`config.mk`:
```
export PLATFORM = asap7
export DESIGN_NAME = reg_file_sb
export DESIGN_NICKNAME = d
export VERILOG_FILES = /design/src/rtl/reg_file_sb.sv
export SDC_FILE = /design/constraint.sdc
export NUM_CORES = 2
export LEC_CHECK = 0
export BUFFER_PORTS_ARGS = -buffer_cell BUFx2_ASAP7_75t_R
export CAP_MARGIN = 20
export CORE_AREA = 1.5 1.5 56.6 56.8
export CORNER = BC
export DETAILED_ROUTE_END_ITERATION = 8
export DIE_AREA = 0 0 58.1 58.3
export SYNTH_ARGS = -nofsm -noshare
export SYNTH_HDL_FRONTEND = slang
export SYNTH_SLANG_ARGS = --single-unit
```
`constraint.sdc`:
```
# times in ps, capacitances in fF
create_clock -name clk -period 630 [get_ports clk]
set_input_delay 157.5 -clock clk [delete_from_list [all_inputs] [get_ports clk]]
set_output_delay 157.5 -clock clk [all_outputs]
set_load 0.5 [all_outputs]
```
`src/rtl/reg_file_sb.sv`:
```
// reg_file_sb: integer register file with post-reset clear sweep and pending-write scoreboard.
// Latency: reads are combinational (zero-latency); writes and scoreboard updates land at posedge.
// Backpressure: none; busy=1 during the clear sweep, when writes/sets are ignored and reads return 0.
//
// Ports:
//   clk, rst          clock and synchronous active-high reset
//   busy              1 while the clear sweep runs (file unusable)
//   rd_addr/rd_data   NRD read ports, port k at [k*AW +: AW] / [k*XLEN +: XLEN]
//   rd_pend           bit k = register addressed by read port k has a write in flight
//   we/wa/wd          writeback write port; writes to x0 are discarded and clear pend[wa]
//   sb_set/sb_addr    decode issue: mark sb_addr pending (wins over a same-cycle write clear)
//
// Optional feature: define REG_FILE_BYPASS_EN for same-cycle write-to-read forwarding.
module reg_file_sb #(
  parameter int XLEN  = 32,
  parameter int NREGS = 32,
  parameter int AW    = 5,
  parameter int NRD   = 2
) (
  input  logic                clk,
  input  logic                rst,
  output logic                busy,
  input  logic [NRD*AW-1:0]   rd_addr,
  output logic [NRD*XLEN-1:0] rd_data,
  output logic [NRD-1:0]      rd_pend,
  input  logic                we,
  input  logic [AW-1:0]       wa,
  input  logic [XLEN-1:0]     wd,
  input  logic                sb_set,
  input  logic [AW-1:0]       sb_addr
);

  typedef enum logic [0:0] {
    CLEAR = 1'b0,
    READY = 1'b1
  } state_t;

  state_t            state_q, state_d;
  logic [AW-1:0]     ptr_q, ptr_d;
  logic [NREGS-1:0]  pend_q, pend_d;
  logic [XLEN-1:0]   rf_q [NREGS];
  logic [XLEN-1:0]   rf_d [NREGS];

  // Next-state for FSM, sweep pointer, register array and scoreboard.
  always_comb begin
    state_d = state_q;
    ptr_d   = ptr_q;
    rf_d    = rf_q;
    pend_d  = pend_q;
    case (state_q)
      CLEAR: begin
        rf_d[ptr_q] = '0;
        ptr_d       = ptr_q + AW'(1);
        if (ptr_q == AW'(NREGS - 1)) begin
          state_d = READY;
        end
      end
      READY: begin
        if (we && (wa != '0)) begin
          rf_d[wa]   = wd;
          pend_d[wa] = 1'b0;
        end
        // Applied after the write clear so a new producer issued in the
        // same cycle keeps the register pending.
        if (sb_set && (sb_addr != '0)) begin
          pend_d[sb_addr] = 1'b1;
        end
      end
      default: begin
        state_d = CLEAR;
      end
    endcase
    rf_d[0]   = '0;
    pend_d[0] = 1'b0;
  end

  always_ff @(posedge clk) begin
    if (rst) begin
      state_q <= CLEAR;
      ptr_q   <= AW'(1);
      pend_q  <= '0;
    end else begin
      state_q <= state_d;
      ptr_q   <= ptr_d;
      pend_q  <= pend_d;
    end
  end

  // Array contents are not reset; the sweep clears them once rst drops.
  always_ff @(posedge clk) begin
    if (!rst) begin
      rf_q <= rf_d;
    end
  end

  assign busy = (state_q == CLEAR);

  // Combinational read ports; everything reads as zero while the sweep runs.
  always_comb begin
    rd_data = '0;
    rd_pend = '0;
    for (int k = 0; k < NRD; k++) begin
      if (state_q == READY) begin
        if (rd_addr[k*AW +: AW] != '0) begin
          rd_data[k*XLEN +: XLEN] = rf_q[rd_addr[k*AW +: AW]];
          rd_pend[k]              = pend_q[rd_addr[k*AW +: AW]];
`ifdef REG_FILE_BYPASS_EN
          if (we && (wa != '0) && (rd_addr[k*AW +: AW] == wa)) begin
            rd_data[k*XLEN +: XLEN] = wd;
            rd_pend[k]              = sb_set && (sb_addr == wa);
          end
`endif
        end
      end
    end
  end

endmodule

```
==> reports/qor.csv <==
metric,value,unit
"Seq/Total Area, Yosys",0.331,
status,"finished, violations left",
global route total overflow,0,
RSZ-0062 raised after global routing,no,
M4 Resource Use GR,0.0606,
routed len/inst,4.47,um
Detailed Routing Iterations Pass 1,7,
Seq pwr share,0.450,
Port-buffer cells,122,
instance count on the critical path,7,
Pwr Total,0.00714,W
Clock Skew,10.6,ps
root buffer cell,BUFx16f,
detailed placement HPWL,20600,um
clock-pin slew on the worst setup and hold paths,14,ps
post-DR vias/cell,10.4,
Tot GR Track Use,0.112,
maximum root-to-sink buffer count,3,
Iter 0 DRT Violations,2442,
CP Class,in -> out,
Yosys cell types,33,
Ports,123,
Comb pwr share,0.209,
share of cells above drive strength 1,0.264,
CTS HTree Levels,2,
Ant. Diodes,0,
syn nets,7538,
vias,79500,
reg2reg setup slack,226,ps
syn_area_per_cell,0.121,um2
vias in the first global route,64100,
Max-Cap Viols,0,
Syn Inst Count,7482,
Synth Cell Area,906,um2
WL final,34000,um
leakage power,585,nW
Num Clock Sinks,1029,
Final setup viols,1,
Slew @ Worst Pin,302,ps
Peak VDD IR,3710,uV
crit path launch,rd_addr[1],
synthesized flop and latch total,1029,
RD Place Congestion,0.632,
pin count of the biggest net entering global routing,133,
internal cell power,0.00518,W
M2 Usage GRT,0.256,
clock latency on the worst-skew pair,80,ps
headroom to the max-slew limit,0.0577,
"slowest stage delay, CP",72,ps
gr busiest metal,M2,
clock power share,0.341,
Final Hold Fails,0,
yosys warns,1,
fin. max-slew vios,0,
Critical-path top delay cell,AND2x2,
core area,3030,um2
number of nets in the layout,7012,
pwr/cell area,7790,nW/um2
Reg2Reg Launch Point,state_q,
CP Capture Type,output pin,
die area,3390,um2
switching pwr,0.00197,W
Placed Cells,7495,
Remaining DRCs,0,
post-layout util,0.302,
Layout Cells excl Fill,7614,
CP arrival,477,ps
Worst Hold Class,reg -> reg,
Die X,58.1,um
Worst R2R Path Depth,5,
Worst Hold Depth,2,
post-route ant nets,0,
Worst path top cell family by delay,simple AND/OR/NAND/NOR gates,
global-route wire length before repair,45400,um
CTS tree,built,
Initial Utilization,0.298,
Final min period,634,ps
violated checks,negative setup slack,
Sw Ratio,0.275,
f_max,1.58,GHz
Reg2Reg Capture Point,rf_q[39],
Chip Height,58.3,um
Worst Path Required,473,ps
CP bufs+invs,3,
period utilization,1.01,
GRT M3 Usage,0.214,
filler cell count,13200,
CTS buffer count,54,
FP Rows,204,
Final WS setup,-4.13,ps
Synth-to-Final Area Change,1.26,%
critical path cell sequence,BUFx4 > AND2x2 > BUFx6f > OA211x2 > OR4x1 > AO32x1 > BUFx2,
CP Launch Type,input pin,
crit path to,rd_data[1],
top fanout value on the critical path,36,
power groups by stage:
stage | registers (W) | clock network (W) | logic, W
after floorplan | 0.00326 | 0 | 0.00123
after global placement | 0.00329 | 0 | 0.00143
after detailed placement | 0.00330 | 0 | 0.00143
after CTS | 0.00321 | 0.00243 | 0.00144
after global routing | 0.00322 | 0.00250 | 0.00153
final | 0.00321 | 0.00244 | 0.00149
worst register-to-register path, stage by stage (launching register included):
cell      delay [ps]
DFFHQNx1          58
INVx2             32
AND4x2            81
BUFx3             59
BUFx6f            26
AO32x1           132
cell type report:
type                            count  area [um2]  share of cell area
Clock buffer                       85        30.7              0.0335
Clock inverter                     15        2.07             0.00226
Inverter                          597        26.3              0.0287
Multi-Input combinational cell   4939         505               0.551
Sequential cell                  1029         300               0.327
Tap cell                          614        17.9              0.0195
Timing Repair Buffer              335        35.0              0.0381
cells in the mapped netlist:
library cell / instances / share of area
DFFHQNx1: 1029 / 0.33
NAND2x1: 980 / 0.095
NOR2x1: 972 / 0.094
AO32x1: 862 / 0.11
OA211x2: 792 / 0.10
BUFx2: 719 / 0.058
INVx1: 594 / 0.029
OA21x2: 348 / 0.039
AO21x1: 230 / 0.022
OR4x1: 133 / 0.015
BUFx3: 125 / 0.012
AND3x1: 101 / 0.0098
AO32x2: 100 / 0.014
AO22x1: 98 / 0.014
AND4x1: 68 / 0.0077
OA33x2: 66 / 0.011
BUFx6f: 62 / 0.010
AOI21x1: 56 / 0.0072
AND2x2: 44 / 0.0043
OR3x1: 27 / 0.0026
AND2x4: 24 / 0.0039
OR3x2: 20 / 0.0023
AND5x1: 10 / 0.0013
BUFx12f: 6 / 0.0017
BUFx4f: 3 / 0.00039
INVx2: 3 / 0.00019
BUFx4: 2 / 0.00023
OR2x2: 2 / 0.00019
XNOR2x2: 2 / 0.00035
NAND3x1: 1 / 0.00018
OAI21x1: 1 / 0.00013
OR5x1: 1 / 0.00013
XOR2x2: 1 / 0.00018
kinds of logic (layout without fill, tap and decap cells):
logic type,Yosys count,count (layout),share of synthesized area
DFF,1029,1029,0.331
xor gates and xnor gates,3,3,0.000531
AOI/OAI and AO/OA,2553,2553,0.321
and+or+nand+nor,2383,2383,0.236
buffers and inverters,1514,1032,0.111
worst min path at each step:
stage,from,to
6_report,pend_q[18],pend_q[18]
5_1_grt,pend_q[18],pend_q[18]
4_1_cts,pend_q[18],pend_q[18]
3_5_place_dp,pend_q[18],pend_q[18]
3_3_place_gp,pend_q[24],pend_q[24]
2_1_floorplan,pend_q[18],pend_q[18]
per-layer routing:
metal / vias up / routed length, um
M1: 26100 / -
M2: 43800 / 11200
M3: 8846 / 15200
M4: 796 / 6630
M5: 32 / 857
M6: 8 / 35
M7: - / 35
placed cells by master (no fill, tap or decap), types with 15 or more instances in the layout:
cell type and count:
DFFHQNx1 1029, NAND2x1 980, NOR2x1 969, AO32x1 862, OA211x2 792, INVx1 586
OA21x2 348, AO21x1 230, BUFx3 137, OR4x1 133, BUFx2 123, AND3x1 101
AO32x2 100, AO22x1 98, AND4x1 67, OA33x2 66, BUFx24 63, AOI21x1 56
BUFx6f 49, AND2x2 44, OR3x1 27, AND2x4 24, OR3x2 20, BUFx12f 15
sequential cells by signal, indices dropped and copies added, names as in the netlist:
signal   flops
rf_q       992
pend_q      31
ptr_q        5
state_q      1
metrics by stage:
stage                     setup TNS [ps]  cell area [um2]  hold WS (ps)  worst slack, ps
after floorplan                        0              906          44.2              151
after global placement                 0              879          45.3             23.1
after detailed placement               0              879          45.4             24.0
after CTS                              0              912          45.8             29.1
after global routing                   0              917          46.8             5.10
final                              -4.13              917          46.0            -4.13
what timing repair did:
action,in CTS,in global routing
endpoints found under the hold margin,0,0
setup buffers,0,5
gates resized for setup,0,43
hold buffers,0,0
setup endpoints to repair,0,16
No activity file was read; power rests on OpenSTA's default activity.
